$ cat config.mk
export PLATFORM = ihp-sg13g2
export DESIGN_NAME = simpleio_input_cond
export DESIGN_NICKNAME = d
export VERILOG_FILES = /design/src/rtl/simpleio_pkg.sv /design/src/rtl/simpleio_debounce_bit.sv /design/src/rtl/simpleio_input_cond.sv
export SDC_FILE = /design/constraint.sdc
export NUM_CORES = 1
export LEC_CHECK = 0
export ABC_AREA = 1
export BUFFER_PORTS_ARGS = -buffer_cell sg13g2_buf_2
export CAP_MARGIN = 20
export CORE_MARGIN = 17
export CORE_UTILIZATION = 40
export DETAILED_ROUTE_END_ITERATION = 8
export GPL_TIMING_DRIVEN = 1
export HOLD_SLACK_MARGIN = 0.1
export PLACE_DENSITY_LB_ADDON = 0.2
export SYNTH_ARGS = -nofsm -noshare
export SYNTH_HDL_FRONTEND = slang
export SYNTH_HIERARCHICAL = 1
export SYNTH_SLANG_ARGS = --single-unit
export TNS_END_PERCENT = 30
$ cat constraint.sdc
create_clock -name clk_in -period 2.1 [get_ports clk_in]
set_input_delay 0.315 -clock clk_in [delete_from_list [all_inputs] [get_ports clk_in]]
set_output_delay 0.315 -clock clk_in [all_outputs]
set_load 0.05 [all_outputs]
$ cat src/rtl/simpleio_pkg.sv
// Shared constants for the simpleio onboard-devices port: sizes, debounce defaults, register map.
package simpleio_pkg;

   localparam int SIMPLEIO_N_SW      = 4;
   localparam int SIMPLEIO_N_KEY     = 4;
   localparam int SIMPLEIO_TICK_DIV  = 50000;
   localparam int SIMPLEIO_DEB_TICKS = 8;

   typedef enum logic [7:0] {
      SIMPLEIO_REG_INPUT    = 8'h04,
      SIMPLEIO_REG_EVT_PEND = 8'h08,
      SIMPLEIO_REG_IRQ_EN   = 8'h0C
   } simpleio_reg_e;

   // One spare bit so DEB_TICKS-1 always fits, including DEB_TICKS=1.
   function automatic int deb_cnt_w(input int deb_ticks);
      return $clog2(deb_ticks) + 1;
   endfunction

   function automatic int presc_w(input int div);
      return (div > 1) ? $clog2(div) : 1;
   endfunction

endpackage

$ cat src/rtl/simpleio_debounce_bit.sv
// One input bit: 2-FF synchronizer followed by a tick-paced debounce counter.
module simpleio_debounce_bit
   import simpleio_pkg::*;
#(
   parameter int DEB_TICKS = SIMPLEIO_DEB_TICKS
) (
   input  logic clk_in,
   input  logic rst,
   input  logic rst_val,
   input  logic tick,
   input  logic raw,
   output logic clean
);

   localparam int            CW       = deb_cnt_w(DEB_TICKS);
   localparam logic [CW-1:0] CNT_LAST = CW'(DEB_TICKS - 1);

   logic          sync1;
   logic          sync2;
   logic [CW-1:0] cnt;

   always_ff @(posedge clk_in) begin
      if (rst) begin
         sync1 <= rst_val;
         sync2 <= rst_val;
         clean <= rst_val;
         cnt   <= '0;
      end else begin
         sync1 <= raw;
         sync2 <= sync1;
         // Any cycle of agreement restarts the count, even between ticks.
         if (sync2 == clean) begin
            cnt <= '0;
         end else if (tick) begin
            if (cnt == CNT_LAST) begin
               clean <= sync2;
               cnt   <= '0;
            end else begin
               cnt <= cnt + 1'b1;
            end
         end
      end
   end

endmodule

$ cat src/rtl/simpleio_input_cond.sv
// Conditions board switches/buttons into clean levels, latches key presses as pending
// events and raises a maskable interrupt.
module simpleio_input_cond
   import simpleio_pkg::*;
#(
   parameter int N_SW      = SIMPLEIO_N_SW,
   parameter int N_KEY     = SIMPLEIO_N_KEY,
   parameter int TICK_DIV  = SIMPLEIO_TICK_DIV,
   parameter int DEB_TICKS = SIMPLEIO_DEB_TICKS
) (
   input  logic             clk_in,
   input  logic             rst,
   input  logic [N_SW-1:0]  raw_sw,
   input  logic [N_KEY-1:0] raw_key_n,
   input  logic [N_KEY-1:0] irq_en,
   input  logic [N_KEY-1:0] evt_clr,
   output logic [N_SW-1:0]  switches,
   output logic [N_KEY-1:0] keys,
   output logic [N_KEY-1:0] press,
   output logic [N_KEY-1:0] pend,
   output logic             irq
);

   localparam int            PW         = presc_w(TICK_DIV);
   localparam logic [PW-1:0] PRESC_LAST = PW'(TICK_DIV - 1);

   logic [PW-1:0]    presc;
   logic             tick;
   logic [N_KEY-1:0] keys_d;

   // With TICK_DIV=1 the prescaler is pinned at 0 and tick is always high.
   assign tick = (presc == PRESC_LAST);

   always_ff @(posedge clk_in) begin
      if (rst) begin
         presc <= '0;
      end else if (tick) begin
         presc <= '0;
      end else begin
         presc <= presc + 1'b1;
      end
   end

   for (genvar i = 0; i < N_SW; i++) begin : g_sw
      simpleio_debounce_bit #(
         .DEB_TICKS (DEB_TICKS)
      ) u_deb (
         .clk_in  (clk_in),
         .rst     (rst),
         .rst_val (1'b0),
         .tick    (tick),
         .raw     (raw_sw[i]),
         .clean   (switches[i])
      );
   end

   for (genvar i = 0; i < N_KEY; i++) begin : g_key
      simpleio_debounce_bit #(
         .DEB_TICKS (DEB_TICKS)
      ) u_deb (
         .clk_in  (clk_in),
         .rst     (rst),
         .rst_val (1'b1),
         .tick    (tick),
         .raw     (raw_key_n[i]),
         .clean   (keys[i])
      );
   end

   // Keys are active-low, so a press is a falling edge of the clean level.
   always_ff @(posedge clk_in) begin
      if (rst) begin
         keys_d <= '1;
         press  <= '0;
         pend   <= '0;
         irq    <= 1'b0;
      end else begin
         keys_d <= keys;
         press  <= keys_d & ~keys;
         pend   <= (pend & ~evt_clr) | press;
         irq    <= |(pend & irq_en);
      end
   end

endmodule

# --- Word level (Yosys, flattened, before mapping) ---
# Cells that the tools add are included.
word_totals:
  register_bits: 85
  in_bits: 18
  output_inout_bits: 17
  word_cells: 103
op_classes:
  n_addsub: 9
  eq_ne: 17
  n_mux: 8
  n_bitwise: 14
  n_reduce_logical: 18
op_table:
  columns: ["op", "count"]
  rows:
  - ["adder 4 x 1 -> 4 bit (second input constant)", 8]
  - ["equality test 4 x 3 -> 1 bit (second input constant)", 8]
  - ["2-to-1 mux 4 bit", 8]
  - ["AND reduction 3 bit", 8]
  - ["OR reduction 2 bit", 9]
  - ["adder 16 x 1 -> 16 bit (second input constant)", 1]
  - ["equality test 16 bit (second input constant)", 1]
  - ["bitwise AND 4 bit", 3]
  - ["equality test 1 bit", 8]
  - ["inverter 1 bit", 8]
  - ["inverter 4 bit", 2]
  - ["OR 4 bit", 1]
  - ["OR reduction 4 bit", 1]

# --- Depth between registers and ports, before layout ---
# Gate-level depths: netlist of run 1.
logic_depth:
  ltp_word: 3
  mapped_depth: 9
  mapped_depth_nobuf: 9

# --- Cells and area by module ---
# The synthesis of run 1 kept the hierarchy.
by_module_without_submodules:
  columns: ["module", "n_inst", "cells_each", "area_each_um2", "seq_area_each_um2"]
  rows:
  - ["simpleio_debounce_bit", 8, 38, 595.1, 342.9]
  - ["simpleio_input_cond", 1, 125, 2231.7, 1420.7]

# --- Worst setup path after synthesis of run 1 ---
# No wires, ideal clock.
synth_path:
  path_kind: "reg2reg"
  startpoint: "reg presc[2]"
  endpoint: "reg presc[12]"
  arrival_time_ns: 1.916
  setup_slack_ns: 0.059
  path_stages_with_launch: 9
  path_cell_list: "dfrbpq_1 > inv_8 > nor3_2 > inv_1 > nor4_1 > nor2_1 > inv_1 > buf_1 > nor3_1"
synth_via:
  elab_chain_len: 2
synth_lines:
  columns: ["item", "line", "rtl"]
  rows:
  - ["from (decl)", "simpleio_input_cond.sv:27", "logic [PW-1:0] presc;"]
  - ["from (signal assigned)", "simpleio_input_cond.sv:40", "presc <= presc + 1'b1;"]
  - ["equality test 16 bit", "simpleio_input_cond.sv:32", "assign tick = (presc == PRESC_LAST);"]
  - ["named net tick", "simpleio_input_cond.sv:28", "logic tick;"]
  - ["OR reduction 2 bit (no line)", null, null]
# The timed path passes the listed nets, and every way through them passes these cells.
# A chain may end at the register's enable or synchronous reset.

# --- Worst setup path after layout of run 1 ---
layout_path:
  startpoint: "reg presc[2]"
  endpoint: "reg g_sw[2].u_deb.clean"
layout_via:
  elab_chain_len: 2
layout_lines:
  columns: ["item", "line", "rtl"]
  rows:
  - ["equality test 16 bit", "simpleio_input_cond.sv:32", null]
  - ["named net tick", "simpleio_input_cond.sv:28", null]
  - ["AND reduction 3 bit (no line)", null, null]
  - ["to (signal assigned)", "simpleio_debounce_bit.sv:26", "clean <= rst_val;"]
  - ["to (signal assigned)", "simpleio_debounce_bit.sv:36", "clean <= sync2;"]
  - ["to (decl)", "simpleio_debounce_bit.sv:12", "output logic clean"]
# The timed path passes the listed nets, and every way through them passes these cells.

==> results of run 1 <==
-- kinds of logic after synthesis --
| logic type | Yosys count | synth area share, % |
|---|---|---|
| XOR/XNOR | 8 | 1.66 |
| other | 10 | 1.04 |
| AO/OA/AOI/OAI | 22 | 2.93 |
| flip-flops | 85 | 59.5 |
| buffers and inverters | 67 | 5.42 |
| AND/OR/NAND/NOR | 237 | 29.4 |
-- final timing paths --
path | startpoint | end | slack (ps) | depth (start not counted)
worst min register to register | keys_d[1] | press[1] | 260 | 1
worst max register to register | presc[2] | g_sw[2].u_deb/clean | 490 | 12
worst min-delay path | raw_sw[2] | g_sw[2].u_deb/sync1 | 140 | 3
worst max-delay path | presc[2] | g_sw[2].u_deb/clean | 490 | 12
-- state kept, by name (all words and copies together), names as in the netlist --
| signal | count |
|---|---|
| g_sw.u_deb/clean | 4 |
| presc | 16 |
| g_key.u_deb/sync2 | 4 |
| g_key.u_deb/clean | 4 |
| g_key.u_deb/cnt | 16 |
| press | 4 |
| g_sw.u_deb/cnt | 16 |
| g_sw.u_deb/sync1 | 4 |
| pend | 4 |
| g_key.u_deb/sync1 | 4 |
| keys_d | 4 |
| g_sw.u_deb/sync2 | 4 |
| irq | 1 |
-- critical path: cells and delay by family (launching register included) --
kind / cells / cell delay (ps)
flip-flops: 1 / 240
AND/OR/NAND/NOR: 6 / 610
buffers and inverters: 6 / 650
-- Yosys cell counts --
cell type	count	area, um2
tielo	1	7.26
dfrbpq_1	85	4160
tiehi	9	65.3
nand2_1	46	334
nand2b_1	8	72.6
nor2b_1	31	281
a221oi_1	1	14.5
nor4_1	1	10.9
nor2b_2	1	12.7
nand2b_2	9	131
inv_8	1	18.1
nand2_2	2	21.8
buf_1	1	7.26
nand4_1	11	120
xor2_1	8	116
nand3_1	19	172
nor3_1	45	408
nor3_2	3	49.0
a21oi_1	4	36.3
inv_1	65	354
o21ai_1	17	154
nor2_1	61	443
-- power breakdown --
| group | switching, mW | internal (mW) |
|---|---|---|
| registers | 0.0212 | 2.24 |
| clock network | 0.417 | 0.591 |
| logic | 0.128 | 0.0712 |
-- area by class of cell --
class	count	area, um2
multi-input combinational	267	2380
timing repair buffer	51	441
clock buffer	17	392
sequential	85	4160
inverter	66	372
fill	1011	8420
tie	93	675
clock inverter	11	59.9
-- metrics by stage --
step	util (%)	hold WS, ps	instances
6_report	50.2	141	590
3_5_place_dp	47.4	248	561
5_1_grt	50.2	105	590
2_1_floorplan	-	245	512
4_1_cts	50.1	122	589
3_3_place_gp	47.4	249	561
-- routing by layer --
layer	track usage, %	wire, um
Metal5	0	0
Metal4	0	63
Metal3	8.13	4150
Metal2	13.3	5460
-- what timing repair did --
action / in CTS / in global routing
endpoints found under the hold margin: 0 / 1
setup buffers: 0 / 0
hold buffers: 0 / 1
==> flow_summary.json, run 1 <==
{
  "status": "finished, violations left",
  "failed_checks": "max-fanout violations",
  "synthesis.area_um2": 6990,
  "ant_nets": 0,
  "cts_tree": "built",
  "critPathKind": "register to register",
  "cp-start-kind": "register",
  "routedWlPerCell_um": 16.4,
  "most-common-layout-cells": "tiehi, dfrbpq_1, inv_1",
  "yosysSeqAreaShare_pct": 59.5,
  "grt_pass1_vias": 2919,
  "critical-path-slowest-cell": "dfrbpq_1",
  "critPathArrivalTime_ps": 1830,
  "nWellTaps": 0,
  "fmax_ghz": 0.621,
  "peakVddDrop_uv": 4110,
  "slew_viol_final": 0,
  "clk_latency_ps": 340,
  "firstDrtPassIters": 4,
  "drt_first_iter_violations": 96,
  "ys_ff_latch": 85,
  "cts_buffers": 17,
  "setup_viol": 0,
  "diodes": 0,
  "drv_fanout": 1,
  "cts.clk_slew.worst_paths_ps": 40,
  "tns_ps": 0,
  "pre_cts_ws_ps": 472,
  "synth_cells": 429,
  "chipWidth_um": 166,
  "slowest_delay_ps": 240,
  "antenna_found_initial": 0,
  "total_power_mw": 3.47,
  "dp.final_hpwl_um": 7450,
  "layout_commonest_cell": "tiehi",
  "final_area_um2": 8480,
  "crit_path_frequent_cell": "buf_1",
  "period_minus_slack_ps": 1610,
  "critPathCaptureType": "register",
  "cts-root-buf": "buf_4",
  "cap_violations": 0,
  "critPathRequiredTime_ps": 2320,
  "portBuffers": 34,
  "coreArea_um2": 16900,
  "track_usage_pct": 5.20,
  "ioPinCount": 35,
  "die_y_um": 166,
  "drive_gt1_share_pct": 11.4,
  "hold_violations": 0,
  "dieArea_um2": 27600,
  "rsz0062_at_grt": "false",
  "gr-total-overflow": 0,
  "htreeDepth": 4,
  "drc_errors": 0,
  "rows": 34,
  "dpl_cell_area_um2": 8010,
  "yosysUniqueCellTypes": 22,
  "hold_path_class": "input port to register",
  "start_util_pct": 41.4,
  "grt_pass1_wl_um": 16600,
  "cts_resized": 0,
  "max_slew_margin_pct": 91.7,
  "crit_fanout": 8,
  "finalClockSkew_ps": 8.57,
  "cts_sinks": 85,
  "period_share_pct": 76.7,
  "yosys_warnings": 11,
  "gp_congestion": 0.471,
  "finalWorstSetupSlack_ps": 490,
  "vias": 2831,
  "area_delta_synth_final_pct": 21.3,
  "power.density_nw_per_um2": 409,
  "via_per_inst": 4.80,
  "drt_wl_total_um": 9670,
  "p_leak_nw": 554,
  "clockBufferDepth": 2,
  "path_cells": "inv_8 -> nor3_2 -> inv_1 -> nor4_1 -> buf_1 -> buf_1 -> buf_1 -> inv_1 -> nor2_1 -> nand3_1 -> nand2_1 -> nand3_1",
  "post_synth.cell_area_avg_um2": 16.3,
  "worst_pin_slew_ps": 207,
  "layout.nets": 599,
  "grt_max_degree": 17
}
(Power assumes the default switching activity.)
==> run 2: changes to the inputs <==
clock period = 1.7 ns   (was 2.1 ns; I/O delays follow)
==> run 2 against run 1 <==
  * The flow still finishes with violations (max-fanout violations)
  * Combinational power up 30%
  * Final cell count up 1.7%
  * First-iteration DRC count unchanged
  * Critical path depth down 3
  * Sequential power up 24%
  * Largest power group unchanged
  * Utilization up 1.0 points
  * Die area unchanged
  * Via count up 0.21%
  * Routed wire length down 1.0%
  * Final area up 2.1%
==> flow_summary.json, run 2 (same netlist as run 1, synthesis figures left out) <==
{
  "power.density_nw_per_um2": 497,
  "cp-start-kind": "register",
  "drv_fanout": 1,
  "regArea_um2": 4160,
  "path_delay_family": "simple AND/OR/NAND/NOR gates",
  "hold_end": "pend[0]",
  "rows": 34,
  "reg2reg_to": "presc[15]",
  "setup_viol": 0,
  "netSwitchingFraction_pct": 16.3,
  "power_frac_comb_pct": 6.0,
  "dp.cells": 560,
  "switchingPower_uw": 701,
  "antenna_found_initial": 0,
  "cp_num_cells": 9,
  "cap_violations": 0,
  "layout.nets": 609,
  "die_y_um": 166,
  "dp.final_hpwl_um": 7260,
  "drt_wl_total_um": 9580,
  "firstDrtPassIters": 4,
  "hp-start": "evt_clr[0]",
  "clk_latency_ps": 340,
  "slew_viol_final": 0,
  "reg_top3": "g_key.u_deb/cnt x16, g_sw.u_deb/cnt x16, presc x16",
  "area_delta_synth_final_pct": 23.8,
  "critPathCaptureType": "register",
  "cts_sinks": 85,
  "layout_commonest_cell": "tiehi",
  "path_cells": "inv_8 -> nor3_2 -> nand4_1 -> nor3_2 -> nand4_1 -> nor3_2 -> nand2_2 -> nand2b_2 -> nor2b_2",
  "critPathArrivalTime_ps": 1720,
  "period_minus_slack_ps": 1500,
  "p_leak_nw": 554,
  "cts_tree": "built",
  "multiInputGateArea_um2": 2390,
  "htreeDepth": 4,
  "crit_buf_inv": 1,
  "critPathRequiredTime_ps": 1920,
  "grt_pass1_wl_um": 16200,
  "slowest_delay_ps": 240,
  "status": "finished, violations left",
  "min_path_cells": 3,
  "seqPwrFrac_pct": 65.0,
  "n_fill_cell": 972,
  "routedWlPerCell_um": 16.0,
  "intPower_mw": 3.60,
  "portBuffers": 34,
  "via_per_inst": 4.73,
  "fmax_ghz": 0.666,
  "gp_congestion": 0.481,
  "grt_max_degree": 17,
  "finalClockSkew_ps": 4.40,
  "ant_nets": 0,
  "ioPinCount": 35,
  "reg2reg_from": "presc[2]",
  "cts_buffers": 17,
  "chipWidth_um": 166,
  "hold_path_class": "input port to register",
  "instances_no_fill": 600,
  "cts_resized": 0,
  "critical-path-slowest-cell": "dfrbpq_1",
  "vias": 2837,
  "period_share_pct": 88.4,
  "hold_violations": 0,
  "peakVddDrop_uv": 8680,
  "clockBufferDepth": 2,
  "grt_pass1_vias": 2920,
  "hold_slack_ps": 120,
  "cts.clk_slew.worst_paths_ps": 30,
  "tns_ps": 0,
  "track_usage_pct": 5.07,
  "start_util_pct": 41.4,
  "r2r_cells": 9,
  "worst_pin_slew_ps": 243,
  "cts-root-buf": "buf_4",
  "drive_gt1_share_pct": 11.3,
  "dieArea_um2": 27600,
  "coreArea_um2": 16900,
  "crit_fanout": 4,
  "rsz0062_at_grt": "false",
  "diodes": 0,
  "reg2reg_slack_ps": 200,
  "max_slew_margin_pct": 90.3,
  "nWellTaps": 0,
  "gr-total-overflow": 0,
  "p_clk_share_pct": 29.0,
  "crit_path_frequent_cell": "nor3_2",
  "drc_errors": 0,
  "drt_first_iter_violations": 96,
  "failed_checks": "max-fanout violations",
  "most-common-layout-cells": "tiehi, dfrbpq_1, inv_1",
  "final_core_util_pct": 51.2,
  "critPathKind": "register to register"
}
[run 2: worst max-delay path by stage]
| stage | startpoint | to | slack [ps] |
|---|---|---|---|
| after floorplan | presc[2] | presc[12] | 150 |
| after global placement | presc[2] | presc[15] | 280 |
| after detailed placement | presc[2] | presc[15] | 170 |
| after CTS | presc[2] | presc[15] | 150 |
| after global routing | presc[1] | g_sw[3].u_deb/clean | 50 |
| final | presc[2] | presc[15] | 200 |
[run 2: area by class of cell]
cell class | instances | area share, %
clock buffer | 17 | 4.53
inverter | 66 | 4.30
multi-input combinational | 267 | 27.6
timing repair buffer | 61 | 6.98
tie | 93 | 7.80
clock inverter | 11 | 0.692
sequential | 85 | 48.1
[run 2: worst register-to-register path: cells and delay by family (launching register included)]
kind          cells  stage delay (ps)
buf+inv           1               40
flops             1              240
simple gates      8             1110
[run 2: power by group through the flow]
stage | Clock [mW] | Sequential [mW] | Combinational, mW
2_1_floorplan | 0 | 2.87 | 0.121
3_3_place_gp | 0 | 2.82 | 0.238
3_5_place_dp | 0 | 2.82 | 0.244
4_1_cts | 1.30 | 2.80 | 0.257
5_1_grt | 1.37 | 2.80 | 0.287
6_report | 1.24 | 2.80 | 0.259
[run 2: what timing repair did]
action / CTS / global route
endpoints found under the setup margin: 0 / 1
setup buffers: 0 / 1
hold endpoints to repair: 9 / 2
hold buffers: 9 / 2
[run 2: per-layer routing]
layer,share of wire [%],wire (um),vias to the layer above,track usage [%]
Metal1,-,-,1662,-
Metal2,56,5360,1150,12.6
Metal3,43,4120,25,8.19
Metal4,0.99,95,0,0
Metal5,0,0,-,0
[run 2: metrics by stage]
stage	total power [mW]	setup WS, ps	instance area [um2]
6_report	4.30	198	8650
3_5_place_dp	3.07	167	8020
4_1_cts	4.35	155	8610
5_1_grt	4.46	54.7	8650
2_1_floorplan	2.99	149	7610
3_3_place_gp	3.06	283	8020
==> run 3: changes to the inputs <==
clock period = 1.8 ns   (was 1.7 ns; I/O delays follow)
==> run 3 against run 2 <==
  * The run still ends with max-fanout violations unresolved
  * Final area decreased by 0.84%
  * Register-to-register slack improved by 70 ps
  * Clock skew decreased by 1.6 ps
  * Clock-buffer cell count unchanged
  * Worst hold slack got worse by 11 ps
  * Power decreased by 5.8%
  * Routed wire length increased by 0.30%
  * Via count decreased by 0.49%
  * Non-clock buffer count decreased by 5
  * Sequential power decreased by 6%
  * Final cell count decreased by 0.83%
  * Largest cell class unchanged
==> flow_summary.json, run 3 (same netlist as run 1, synthesis figures left out) <==
{
  "drt_first_iter_violations": 132,
  "seqPwrFrac_pct": 65.2,
  "cts_sinks": 85,
  "reg_top3": "g_key.u_deb/cnt x16, g_sw.u_deb/cnt x16, presc x16",
  "power.density_nw_per_um2": 472,
  "rsz0062_at_grt": "false",
  "cap_violations": 0,
  "ioPinCount": 35,
  "diodes": 0,
  "routedWlPerCell_um": 16.1,
  "die_y_um": 166,
  "fmax_ghz": 0.652,
  "rows": 34,
  "slew_viol_final": 0,
  "hold_violations": 0,
  "netSwitchingFraction_pct": 16.2,
  "portBuffers": 34,
  "start_util_pct": 41.4,
  "htreeDepth": 4,
  "setup_viol": 0,
  "peakVddDrop_uv": 6670,
  "dieArea_um2": 27600,
  "gr-total-overflow": 0,
  "layout_commonest_cell": "tiehi",
  "power_frac_comb_pct": 5.9,
  "failed_checks": "max-fanout violations",
  "via_per_inst": 4.74,
  "clk_latency_ps": 340,
  "multiInputGateArea_um2": 2390,
  "status": "finished, violations left",
  "cts_buffers": 17,
  "r2r_cells": 9,
  "p_leak_nw": 550,
  "dp.final_hpwl_um": 7390,
  "cp-start-kind": "register",
  "grt_max_degree": 17,
  "finalClockSkew_ps": 2.79,
  "nWellTaps": 0,
  "layout.nets": 604,
  "cts_resized": 0,
  "drt_wl_total_um": 9600,
  "drive_gt1_share_pct": 11.4,
  "drc_errors": 0,
  "area_delta_synth_final_pct": 22.7,
  "regArea_um2": 4160,
  "period_share_pct": 85.2,
  "antenna_found_initial": 0,
  "cts_tree": "built",
  "tns_ps": 0,
  "clockBufferDepth": 2,
  "crit_fanout": 4,
  "n_fill_cell": 996,
  "intPower_mw": 3.39,
  "vias": 2823,
  "critPathCaptureType": "register",
  "cts-root-buf": "buf_4",
  "critPathKind": "register to register",
  "chipWidth_um": 166,
  "drv_fanout": 1,
  "min_path_cells": 3,
  "final_core_util_pct": 50.8,
  "coreArea_um2": 16900,
  "grt_pass1_vias": 2974,
  "critPathArrivalTime_ps": 1750,
  "track_usage_pct": 5.24,
  "most-common-layout-cells": "tiehi, dfrbpq_1, inv_1",
  "max_slew_margin_pct": 91.1,
  "worst_pin_slew_ps": 224,
  "critPathRequiredTime_ps": 2020,
  "cts.clk_slew.worst_paths_ps": 30,
  "hold_path_class": "input port to register",
  "gp_congestion": 0.479,
  "p_clk_share_pct": 28.9,
  "ant_nets": 0,
  "period_minus_slack_ps": 1530,
  "firstDrtPassIters": 4,
  "switchingPower_uw": 656,
  "grt_pass1_wl_um": 16900
}
==> run 3: cell types whose count changed in the layout (fill, tap and decap cells not counted), sizes merged <==
cell / before / now
buf: 67 / 66
dlygate4sd3: 11 / 7
==> run 3: power groups by stage <==
stage,combinational [mW],clock [mW],sequential [mW]
after detailed placement,0.231,0,2.67
after global placement,0.225,0,2.67
final,0.240,1.17,2.64
after CTS,0.241,1.22,2.64
after global routing,0.269,1.30,2.64
after floorplan,0.114,0,2.71
==> run 3: what timing repair did <==
action | in CTS | in global routing
hold endpoints to repair | 7 | 0
setup buffers | 0 | 0
hold buffers | 7 | 0
==> run 3: through the flow <==
step / hold slack (ps) / worst slack, ps / cells / power (mW) / area [um2]
after floorplan: 245 / 249 / 512 / 2.82 / 7610
after global placement: 250 / 384 / 560 / 2.89 / 8020
after detailed placement: 248 / 288 / 560 / 2.90 / 8020
after CTS: 104 / 252 / 595 / 4.10 / 8580
after global routing: 100 / 75.6 / 595 / 4.21 / 8580
final: 109 / 267 / 595 / 4.05 / 8580
==> run 3: layout make-up <==
cell class                      instances  share of cell area [%]
Clock buffer                           17                    4.57
Clock inverter                         11                   0.698
Inverter                               66                    4.33
Multi-Input combinational cell        267                    27.8
Sequential cell                        85                    48.5
Tie cell                               93                    7.86
Timing Repair Buffer                   56                    6.19
==> run 3: layer usage <==
metal | vias to the layer above | track usage [%] | wire [um]
Metal4 | 0 | 0 | 85
Metal5 | - | 0 | 0
Metal3 | 24 | 8.15 | 4150
Metal1 | 1655 | - | -
Metal2 | 1144 | 13.5 | 5370
==> run 3: path summary, 6_finish.rpt <==
path / to / from / slack, ps
setup / recovery: presc[15] / presc[2] / 270
hold / removal: g_key[1].u_deb/sync1 / raw_key_n[1] / 110
setup reg to reg: presc[15] / presc[2] / 270
hold reg to reg: press[0] / keys_d[0] / 260
==> run 3: critical path, stage by stage, from the launching register on <==
cell and delay, ps:
dfrbpq_1 250, inv_8 40, nor3_2 140, nand4_1 200, nor3_2 160, nand4_1 200
nor3_2 200, nand2_2 90, nand2b_2 40, nor2b_2 90
